[src/rtl/shift_sequencer.sv]
// Multi-cycle shift controller: steps an external single-position shifter once
// per clock to shift by 0..2^CNT_W-1 positions, with a start/busy/done handshake.
//
// state | meaning
// IDLE  | waiting for start; dout holds the last result
// RUN   | one shifter step per clock, cnt counts remaining steps
// DONE  | one-cycle result strobe; a start here is accepted back-to-back
module shift_sequencer #(
  parameter int WIDTH = 16,
  parameter int CNT_W = 4
) (
  input  logic             clk,
  input  logic             reset,
  input  logic             start,
  input  logic [1:0]       op,
  input  logic [CNT_W-1:0] amount,
  input  logic [WIDTH-1:0] din,
  output logic [WIDTH-1:0] sh_b,
  output logic [1:0]       sh_op,
  input  logic [WIDTH-1:0] sh_res,
  output logic             busy,
  output logic             done,
  output logic [WIDTH-1:0] dout
);

  typedef enum logic [1:0] {
    IDLE = 2'd0,
    RUN  = 2'd1,
    DONE = 2'd2
  } state_t;

  state_t           state, state_n;
  logic [WIDTH-1:0] acc, acc_n;
  logic [CNT_W-1:0] cnt, cnt_n;
  logic [1:0]       op_q, op_q_n;

  always_ff @(posedge clk or posedge reset) begin
    if (reset) begin
      state <= IDLE;
      acc   <= '0;
      cnt   <= '0;
      op_q  <= 2'b00;
    end else begin
      state <= state_n;
      acc   <= acc_n;
      cnt   <= cnt_n;
      op_q  <= op_q_n;
    end
  end

  always_comb begin
    state_n = state;
    acc_n   = acc;
    cnt_n   = cnt;
    op_q_n  = op_q;
    case (state)
      IDLE, DONE: begin
        if (start) begin
          acc_n  = din;
          op_q_n = op;
          cnt_n  = amount;
          // zero amount or pass-through needs no shifter steps
          if (amount == '0 || op == 2'b00) state_n = DONE;
          else                             state_n = RUN;
        end else if (state == DONE) begin
          state_n = IDLE;
        end
      end
      RUN: begin
        acc_n = sh_res;
        cnt_n = cnt - CNT_W'(1);
        if (cnt == CNT_W'(1)) state_n = DONE;
      end
      default: state_n = IDLE;
    endcase
  end

  assign sh_b  = acc;
  assign sh_op = (state == RUN) ? op_q : 2'b00;
  assign dout  = acc;
  assign busy  = (state == RUN);
  assign done  = (state == DONE);

endmodule

[config.mk]
export PLATFORM = ihp-sg13g2
export DESIGN_NAME = shift_sequencer
export DESIGN_NICKNAME = d
export VERILOG_FILES = /design/src/rtl/shift_sequencer.sv
export SDC_FILE = /design/constraint.sdc
export NUM_CORES = 1
export LEC_CHECK = 0
export CORE_ASPECT_RATIO = 0.8
export CORE_MARGIN = 17
export CORE_UTILIZATION = 49
export DETAILED_ROUTE_END_ITERATION = 16
export DONT_BUFFER_PORTS = 1
export PLACE_DENSITY = 0.74
export SYNTH_ARGS = -nofsm -noshare
export SYNTH_HDL_FRONTEND = slang
export SYNTH_SLANG_ARGS = --single-unit
export TNS_END_PERCENT = 50
[constraint.sdc]
create_clock -name clk -period 1.1 [get_ports clk]
set_clock_uncertainty 0.1 [all_clocks]
set_input_delay 0.11 -clock clk [delete_from_list [all_inputs] [get_ports clk]]
set_output_delay 0.11 -clock clk [all_outputs]
set_load 0.01 [all_outputs]
* Yosys cells after proc, flatten, opt, wreduce, memory -nomap -nowiden *
Cells that the tools add are included.

cells by class
  reduce and logical (&&, ||, !) cells = 9
  add/sub/neg operators = 1
  muxes and demuxes = 10
  equality and inequality tests = 6

operators by type and width
  kind                                                                      number
  16-bit case mux with 2 select lines                                       1
  16-bit 2-to-1 mux                                                         1
  2-bit 2-to-1 mux                                                          5
  4-bit case mux with 2 select lines                                        1
  2-bit AND reduction                                                       3
  4-bit by 1-bit == test with 1-bit output (second input constant)          1
  2-bit zero test                                                           2
  4-bit zero test                                                           1
  4-bit 2-to-1 mux                                                          1
  2-bit case mux with 2 select lines                                        1
  4-bit by 1-bit subtractor with 4-bit output (second input constant)       1
  3-bit inequality test (second input constant)                             1
  2-bit by 1-bit == test with 1-bit output (second input constant)          1
  2-bit == test (second input constant)                                     1
  2-bit by 1-bit inequality test with 1-bit output (second input constant)  1
  2-bit inequality test (second input constant)                             1
  2-bit nonzero test                                                        1
  2-bit OR reduction                                                        1
  1-bit logical OR                                                          1

storage, ports and cells
  word-level logic and storage cells = 30
  output and inout bits = 36
  input bits = 41
  bits in registers = 24

* Longest topological paths before layout *
Gate-level depths: netlist of run 1.

  depth in word-level cells = 5
  mapped depth = 5
  depth with buffers taken out = 4

* Worst setup path after synthesis of run 1 *
No wires, ideal clock.

  path type = reg2reg
  start point = reg state[0]
  end point = reg acc[4], in the netlist dout[4]
  required time = 0.878 ns
  path buffers = 2
  setup time = 0.122 ns
  data arrival time = 0.714 ns
  cell stages (with the launch flop) = 6
  setup slack = 0.164 ns
  period minus slack after synthesis = 0.936 ns
  path through = dfrbpq_1 nand2b_2 buf_8 buf_16 mux2_1 mux2_1

on the way
  cells in the longest elaborated chain, start to end = 4
  elaborated cells on any way between the ends = 8
  classes of those cells = eq/ne (3); mux (1); reduce/logical (4)

ends and longest elaborated chain
  item                                                                          line  source
  start, declared                                                               32    state_t state, state_n;
  start signal, assigned                                                        44    state <= state_n;
  2-bit == test or 2-bit zero test (tied branches)                              56    case (state)
  2-bit OR reduction                                                            56
  2-bit inequality test (no source line) or 2-bit nonzero test (tied branches)  --
  2-bit AND reduction (no source line)                                          --
  end signal, assigned                                                          45    acc <= acc_n;
  end, declared                                                                 33    logic [WIDTH-1:0] acc, acc_n;

Several ways; a longest one is shown, not always the timed one.
A chain may end at the register's enable or synchronous reset.

* Final worst setup path of run 1 *
  start point = reg state[1]
  end point = out sh_op[0]

on the way
  cells in the longest elaborated chain, start to end = 2

ends and longest elaborated chain
  item                                      line  source
  2-bit by 1-bit == test with 1-bit output  79    assign sh_op = (state == RUN) ? op_q : 2'b00;
  2-bit 2-to-1 mux                          79
  end, declared                             19    output logic [1:0] sh_op,

Every way passes these cells.

==> impl_metrics.toml, run 1 <==
[outcome]
status = "finished, final reports clean"

[logic_synthesis]
yosys.area.top_type = "dfrbpq_1"
synth.top_cells.by_area = "dfrbpq_1 (49%), mux2_1 (27%), buf_1 (4.9%)"
yosysMostFrequentCell = "mux2_1"
ys_warn_count = 1
synth_top_area_share_pct = 49.47
syn_avg_cell_area_um2 = 20.67
synth-seq-cells = 24
ys_top_cells_by_count = "mux2_1 (36), dfrbpq_1 (24), buf_1 (16)"
netlist_instances = 115
synth_fp_nets = 156
synth-seq-area-share_pct = 49.47
synth_cell_types = 26
syn_area_um2 = 2377
synth_ff_type = "dfrbpq_1"

[clocking]
cts_root_buf = "buf_4"
cts_tree = "built"
cts_buffers = 5
cts_sinks = 24
clk_pin_slew_ps = 40
clock_latency_ps = 190
htree_levels = 2
cts_max_path_buffers = 2

[sta]
worst_pin_slew_ps = 234.6
fin_worst_hold_slack_ps = 40.90
maxSlewHeadroom_pct = 90.64
min_period_over_period_pct = 93.10
fmax_ghz = 0.9765
setup_viol = 0
period_minus_slack_ps = 1024
fin_ws_ps = 75.93
hold_viol_final = 0
slew_viol_final = 0
drv_fanout = 0

[finish]
post-route-util_pct = 63.11
seq_area_um2 = 1178
n_fill_cell = 207
fin_area_um2 = 2765
n_antenna_cell = 0
multi_input_area_um2 = 950.7
fin_nets = 176
syn_to_final_growth_pct = 16.34
drive_gt1_share_pct = 12.03

[route]
routed_wl_mm = 4.646
wl_per_cell_um = 34.93
dr_wl_metal4_um = 33
drt-pass1-iter-count = 4
drt_iter0_drc = 88
via_count = 847
wl_metal3_mm = 1.986
avgViaCountPerCell = 6.368
drt-metal2-wl_mm = 2.626
ant_nets = 0
drc = 0

[floorplan]
initial_utilization_pct = 54.24
chipWidth_um = 111.9
num_rows = 15
dieHeight_um = 96.30
io-pin-count = 77
fp.dieArea_um2 = 10770
tap_cells = 0
core_area_um2 = 4382

[placement]
dpl_cell_area_um2 = 2322
port_buffers = 0
place_ws_ps = 115.6
place_congestion = 0.5395
dp_hpwl_mm = 3.644

[worst_hold_path]
holdCritPathClass = "primary input to register"

[grt]
antenna_found_initial = 0
grt_pass1_vias = 972
track_usage_pct = 6.272
gr-total-overflow = 0
grt_pass1_wl_mm = 7.142
grt_max_degree = 9

[power_and_ir_drop]
power_density_nw_per_um2 = 1352
p_leak_nw = 125.2
irDropWorstVdd_mv = 5.141

[setup_path]
crit_type = "register to primary output"
required_ps = 890
critPathCaptureType = "primary output"
cp_max_fo = 5
r2r_setup_slack_ps = 90
arrival_ps = 810
worst_setup_path_start_kind = "register"

[flow_run]
cap_violations = 0
==> final timing paths <==
kind                       startpoint  endpoint  depth (start not counted)
max in group asynchronous       reset    cnt[0]                          3
min reg2reg                   op_q[1]   op_q[1]                          1
min                            din[1]   dout[1]                          2
max                          state[1]  sh_op[0]                          4
max reg2reg                  state[1]   dout[8]                          5
min in group asynchronous       reset   dout[5]                          2
==> timing repair <==
item,4_1_cts,5_1_grt
endpoints found under the hold margin,22,0
setup endpoints to repair,3,3
hold buffers,22,0
setup buffers,1,0
gates resized for setup,0,2
==> cell families after synthesis <==
family                 Yosys count  synth area share (%)
multiplexers                    37                 28.32
buffers and inverters           27                 10.53
flip-flops                      24                 49.47
AND/OR/NAND/NOR                 19                 8.015
AO/OA/AOI/OAI                    8                 3.663
==> layer usage <==
layer / share of wire, % / vias to the layer above / global-route usage, %
Metal4: 0.71 / 0 / 0
Metal2: 57 / 396 / 16.13
Metal3: 43 / 6 / 9.731
Metal5: 0 / - / 0
Metal1: - / 445 / -
==> worst max-delay path: stages, from the launching register on <==
cell      delay, ps
dfrbpq_1        200
nand2b_1        110
buf_2           120
inv_2            70
and2_1          130
==> per-stage QoR <==
stage / power (W) / setup TNS (ps) / cells
5_1_grt: 0.003948 / -3.358 / 133
2_1_floorplan: 0.003144 / 0 / 115
3_3_place_gp: 0.003314 / 0 / 105
3_5_place_dp: 0.003357 / 0 / 105
4_1_cts: 0.003757 / 0 / 133
6_report: 0.003739 / 0 / 133
==> cell usage in the layout (no fill, tap or decap), drive strengths merged <==
cell         instances
a21o                 2
a21oi                1
a221oi               1
a22oi                1
and2                 2
buf                 17
dfrbpq              24
dlygate4sd3         22
inv                  6
mux2                37
nand2                2
nand2b               3
nand3                4
nor2b                2
nor3                 1
nor4                 2
o21ai                3
or2                  1
or3                  1
or4                  1
==> registers in the layout, summed over array words and instances, names as in the netlist <==
signal  cells
state       2
dout       16
cnt         4
op_q        2
==> report_power, final <==
group          total (W)  internal (W)  switching (W)
clock           0.000339      0.000167       0.000172
sequential       0.00217       0.00178       0.000393
combinational    0.00123      0.000807       0.000423
==> area by class of cell <==
type / count / area share (%)
flip-flops and latches: 24 / 42.59
multi-input cells: 64 / 34.38
repair buffers: 34 / 19.16
clock buffers: 5 / 2.625
inverters: 6 / 1.247
Note: power is estimated with default switching activity, not from simulation.
==> run 2, diff against run 1 <==
--- a/config.mk
+++ b/config.mk
@@ -7,5 +7,5 @@
 export LEC_CHECK = 0
 export CORE_ASPECT_RATIO = 0.8
-export CORE_MARGIN = 17
+export CORE_MARGIN = 20
 export CORE_UTILIZATION = 49
 export DETAILED_ROUTE_END_ITERATION = 16
==> constraint.sdc (replaced) <==
create_clock -name clk -period 1.1 [get_ports clk]
set_clock_uncertainty 0.1 [all_clocks]
set_input_delay 0.165 -clock clk [delete_from_list [all_inputs] [get_ports clk]]
set_output_delay 0.165 -clock clk [all_outputs]
set_load 0.01 [all_outputs]
==> impl_metrics.toml, run 2 (synthesized netlist as in run 1, its figures left out) <==
[route]
via_count = 818
routed_wl_mm = 4.663
drt_iter0_drc = 42
drt-pass1-iter-count = 4
drc = 0
avgViaCountPerCell = 6.441
wl_per_cell_um = 36.72
ant_nets = 0

[setup_path]
path_cells = "nand2b_1, buf_2, buf_2, mux2_1"
timing.rr.end = "dout[12]"
regToRegStartpoint = "state[0]"
arrival_ps = 1010
crit_type = "register to register"
cp_num_buf_inv = 2
required_ps = 1070
critPathCaptureType = "register"
slowest_delay_ps = 230
cp_slowest_cell = "dfrbpq_1"
ff2ff_path_depth = 4
cp_common_cell = "buf_2"
worst_setup_path_start_kind = "register"
r2r_setup_slack_ps = 60
cp_max_fo = 8
cp_top_family = "buffers and inverters"

[floorplan]
tap_cells = 0
fp.dieArea_um2 = 12060
core_area_um2 = 4382
initial_utilization_pct = 54.24
num_rows = 15
io-pin-count = 77
dieHeight_um = 102.3
chipWidth_um = 117.9

[grt]
antenna_found_initial = 0
busiest_layer = "Metal2"
track_usage_pct = 5.404
globalRoutemetal4Util_pct = 0.03888
use_metal2_pct = 14.89
grt_pass1_wl_mm = 6.912
gr-total-overflow = 0
grt_max_degree = 9
use_metal3_pct = 7.604
grt_pass1_vias = 920

[worst_hold_path]
min_from = "sh_res[12]"
worstHoldEndpoint = "dout[12]"
holdCritPathClass = "primary input to register"
hold-path-cell-count = 1

[sta]
rsz0062_at_grt = "no"
hold_viol_final = 0
fmax_ghz = 0.9658
worst_pin_slew_ps = 244.4
period_minus_slack_ps = 1035
fin_setup_tns_ps = 0
maxSlewHeadroom_pct = 90.25
min_period_over_period_pct = 94.13
drv_fanout = 0
setup_viol = 0
slew_viol_final = 0

[clocking]
cts_sinks = 24
cts_root_buf = "buf_4"
cts_tree = "built"
cts_max_path_buffers = 2
postCtsSetupBuffers = 0
cts_buffers = 5
htree_levels = 2
clock_latency_ps = 190
clk_pin_slew_ps = 40

[placement]
dp_cells = 105
dp_hpwl_mm = 3.682
place_congestion = 0.5427
port_buffers = 0

[finish]
seq_area_um2 = 1176
layout_common_cells = "mux2_1 (36), dfrbpq_1 (24), dlygate4sd3_1 (17)"
final-instance-count-excl-fill = 127
drive_gt1_share_pct = 11.02
fin_nets = 170
n_antenna_cell = 0
largest_reg_flops = 16
multi_input_area_um2 = 950.7
n_fill_cell = 225
syn_to_final_growth_pct = 10.61
layout_commonest_cell = "mux2_1"

[outcome]
status = "finished, final reports clean"

[power_and_ir_drop]
power_density_nw_per_um2 = 1379
p_leak_nw = 127.8
irDropWorstVdd_mv = 4.093

[flow_run]
cap_violations = 0
-- run 2: cell count changes in the layout (fill, tap and decap cells not counted) --
cell,change
buf_2,+2
buf_8,-3
dlygate4sd3_1,-5
dfrbpq_1,+1
dfrbpq_2,-1
-- run 2: area by class of cell --
| type | count | share of cell area, % |
|---|---|---|
| multi-input combinational | 64 | 36.16 |
| clock buffer | 5 | 2.761 |
| timing repair buffer | 28 | 15.04 |
| inverter | 6 | 1.311 |
| sequential | 24 | 44.72 |
-- run 2: power breakdown --
part           total (W)  switching [W]  internal, W
logic            0.00112       0.000409     0.000713
registers        0.00216       0.000388      0.00177
clock network   0.000342       0.000174     0.000167
total            0.00363       0.000972      0.00265
-- run 2: per-layer routing --
metal   share of wire, %  routed length [µm]  vias up
Metal1                 -                   -      432
Metal2                60                2801      375
Metal3                39                1831       11
Metal4              0.64                  30        0
Metal5                 0                   0        -
-- run 2: timing repair --
item | in CTS | in global routing
gates resized for setup | 0 | 1
endpoints found under the hold margin | 15 | 2
hold buffers | 15 | 2
setup endpoints to repair | 0 | 2
-- run 2: worst max path at each step --
stage / start / end / slack [ps] / cells after the start
floorplan: state[0] / dout[4] / 160 / 5
global placement: state[1] / dout[4] / 130 / 4
detailed placement: state[1] / dout[6] / 110 / 4
CTS: state[0] / sh_op[1] / 50 / 3
global route: state[0] / dout[12] / 20 / 4
finish: state[0] / dout[12] / 60 / 4
-- run 2: per-stage QoR --
step                power (W)  utilization (%)  hold WS [ps]  setup slack (ps)  instance area, µm²
floorplan            0.003144                -         177.2             164.1                2377
global placement     0.003227            51.97         185.5             127.1                2277
detailed placement   0.003266            51.97         188.3             107.2                2277
CTS                  0.003640            59.21        0.6716             48.93                2595
global route         0.003825            60.00        0.4395             20.80                2629
finish               0.003626            60.00         12.64             64.55                2629
==> run 3, diff against run 2 <==
Settings changed: MAX_ROUTING_LAYER set to Metal4.
==> impl_metrics.toml, run 3 (synthesized netlist as in run 1, its figures left out) <==
[outcome]
status = "finished, final reports clean"

[power_and_ir_drop]
pwr-share-comb_pct = 30.9
p_seq_share_pct = 59.7
p_leak_nw = 127.8
irDropWorstVdd_mv = 4.080
power_density_nw_per_um2 = 1378
switching_share_pct = 26.74
switchingPower_w = 0.0009684
pwr-share-clk_pct = 9.4
p_int_w = 0.002654
power_w = 0.003622

[finish]
layout_commonest_cell = "mux2_1"
seq_area_um2 = 1176
n_fill_cell = 225
n_antenna_cell = 0
largest_reg_flops = 16
post-route-util_pct = 60.00
drive_gt1_share_pct = 11.02
fin_nets = 170
layout_common_cells = "mux2_1 (36), dfrbpq_1 (24), dlygate4sd3_1 (17)"
multi_input_area_um2 = 950.7
syn_to_final_growth_pct = 10.61

[floorplan]
tap_cells = 0
core_area_um2 = 4382
num_rows = 15
initial_utilization_pct = 54.24
dieHeight_um = 102.3
io-pin-count = 77
chipWidth_um = 117.9
fp.dieArea_um2 = 12060

[setup_path]
cp_num_buf_inv = 2
required_ps = 1070
critPathCaptureType = "register"
worst_setup_path_start_kind = "register"
crit_type = "register to register"
slowest_delay_ps = 230
arrival_ps = 1000
cp_slowest_cell = "dfrbpq_1"
cp_max_fo = 8
cp_top_family = "buffers and inverters"
path_cells = "nand2b_1, buf_2, buf_2, mux2_1"
cp_common_cell = "buf_2"

[flow_run]
cap_violations = 0

[sta]
rsz0062_at_grt = "no"
setup_viol = 0
hold_viol_final = 0
worst_pin_slew_ps = 243.0
fin_setup_tns_ps = 0
maxSlewHeadroom_pct = 90.31
fmax_ghz = 0.9692
slew_viol_final = 0
min_period_over_period_pct = 93.79
drv_fanout = 0
period_minus_slack_ps = 1032

[grt]
grt_pass1_vias = 918
track_usage_pct = 7.532
gr-total-overflow = 0
grt_pass1_wl_mm = 6.933
antenna_found_initial = 0
grt_max_degree = 9

[clocking]
cts_buffers = 5
cts_tree = "built"
clk_pin_slew_ps = 40
htree_levels = 2
cts_max_path_buffers = 2
clock_latency_ps = 190
cts_sinks = 24
cts_root_buf = "buf_4"
postCtsSetupBuffers = 0

[placement]
place_congestion = 0.6785
port_buffers = 0
dp_hpwl_mm = 3.682

[route]
wl_per_cell_um = 36.69
via_count = 831
wl_metal3_mm = 1.835
drt_iter0_drc = 40
drt-pass1-iter-count = 4
ant_nets = 0
avgViaCountPerCell = 6.543
drt-metal2-wl_mm = 2.739
dr_wl_metal4_um = 84
routed_wl_mm = 4.659
drc = 0

[worst_hold_path]
holdCritPathClass = "primary input to register"
[run 3: cell counts in the layout (fill, tap and decap cells not counted)]
No cell type changed its count.
[run 3: worst register-to-register path: stages (launching register included)]
cell and delay (ps):
dfrbpq_1 230, nand2b_1 130, buf_2 150, buf_2 150, mux2_1 150
[run 3: cell type report]
class                      count  share of cell area (%)
sequential                    24                   44.72
multi-input combinational     64                   36.16
timing repair buffer          28                   15.04
clock buffer                   5                   2.761
inverter                       6                   1.311
[run 3: path summary, 6_finish.rpt]
path | startpoint | slack, ps | to | depth (start not counted)
worst max-delay path | state[0] | 70 | dout[12] | 4
min in group asynchronous | reset | 130 | dout[6] | 1
worst min-delay path | sh_res[12] | 10 | dout[12] | 1
worst max register to register | state[0] | 70 | dout[12] | 4
worst min register to register | op_q[1] | 230 | op_q[1] | 1
max in group asynchronous | reset | 460 | dout[0] | 2
[run 3: per-stage QoR]
stage	hold slack [ps]	cells	setup slack (ps)	instance area, µm²
finish	14.17	127	68.27	2629
global route	0.4785	127	20.80	2629
CTS	0.6716	125	48.93	2595
detailed placement	188.3	105	107.2	2277
global placement	185.5	105	127.1	2277
floorplan	177.2	115	164.1	2377
[run 3: per-layer routing]
layer | vias to the layer above | global-route usage [%] | share of wire [%]
Metal5 | - | - | 0
Metal3 | 22 | 7.692 | 39
Metal1 | 430 | - | -
Metal2 | 379 | 14.77 | 59
Metal4 | 0 | 0.07776 | 1.8
[run 3: power groups by stage]
| stage | Sequential (W) | Combinational (W) | Clock, W |
|---|---|---|---|
| detailed placement | 0.00219 | 0.00108 | 0 |
| global placement | 0.00218 | 0.00105 | 0 |
| CTS | 0.00218 | 0.00111 | 0.000352 |
| floorplan | 0.00200 | 0.00114 | 0 |
| finish | 0.00216 | 0.00112 | 0.000339 |
| global route | 0.00223 | 0.00121 | 0.000383 |
[run 3: what timing repair did]
| action | CTS | global route |
|---|---|---|
| hold endpoints to repair | 15 | 2 |
| gates resized for setup | 0 | 1 |
| endpoints found under the setup margin | 0 | 2 |
| hold buffers | 15 | 2 |
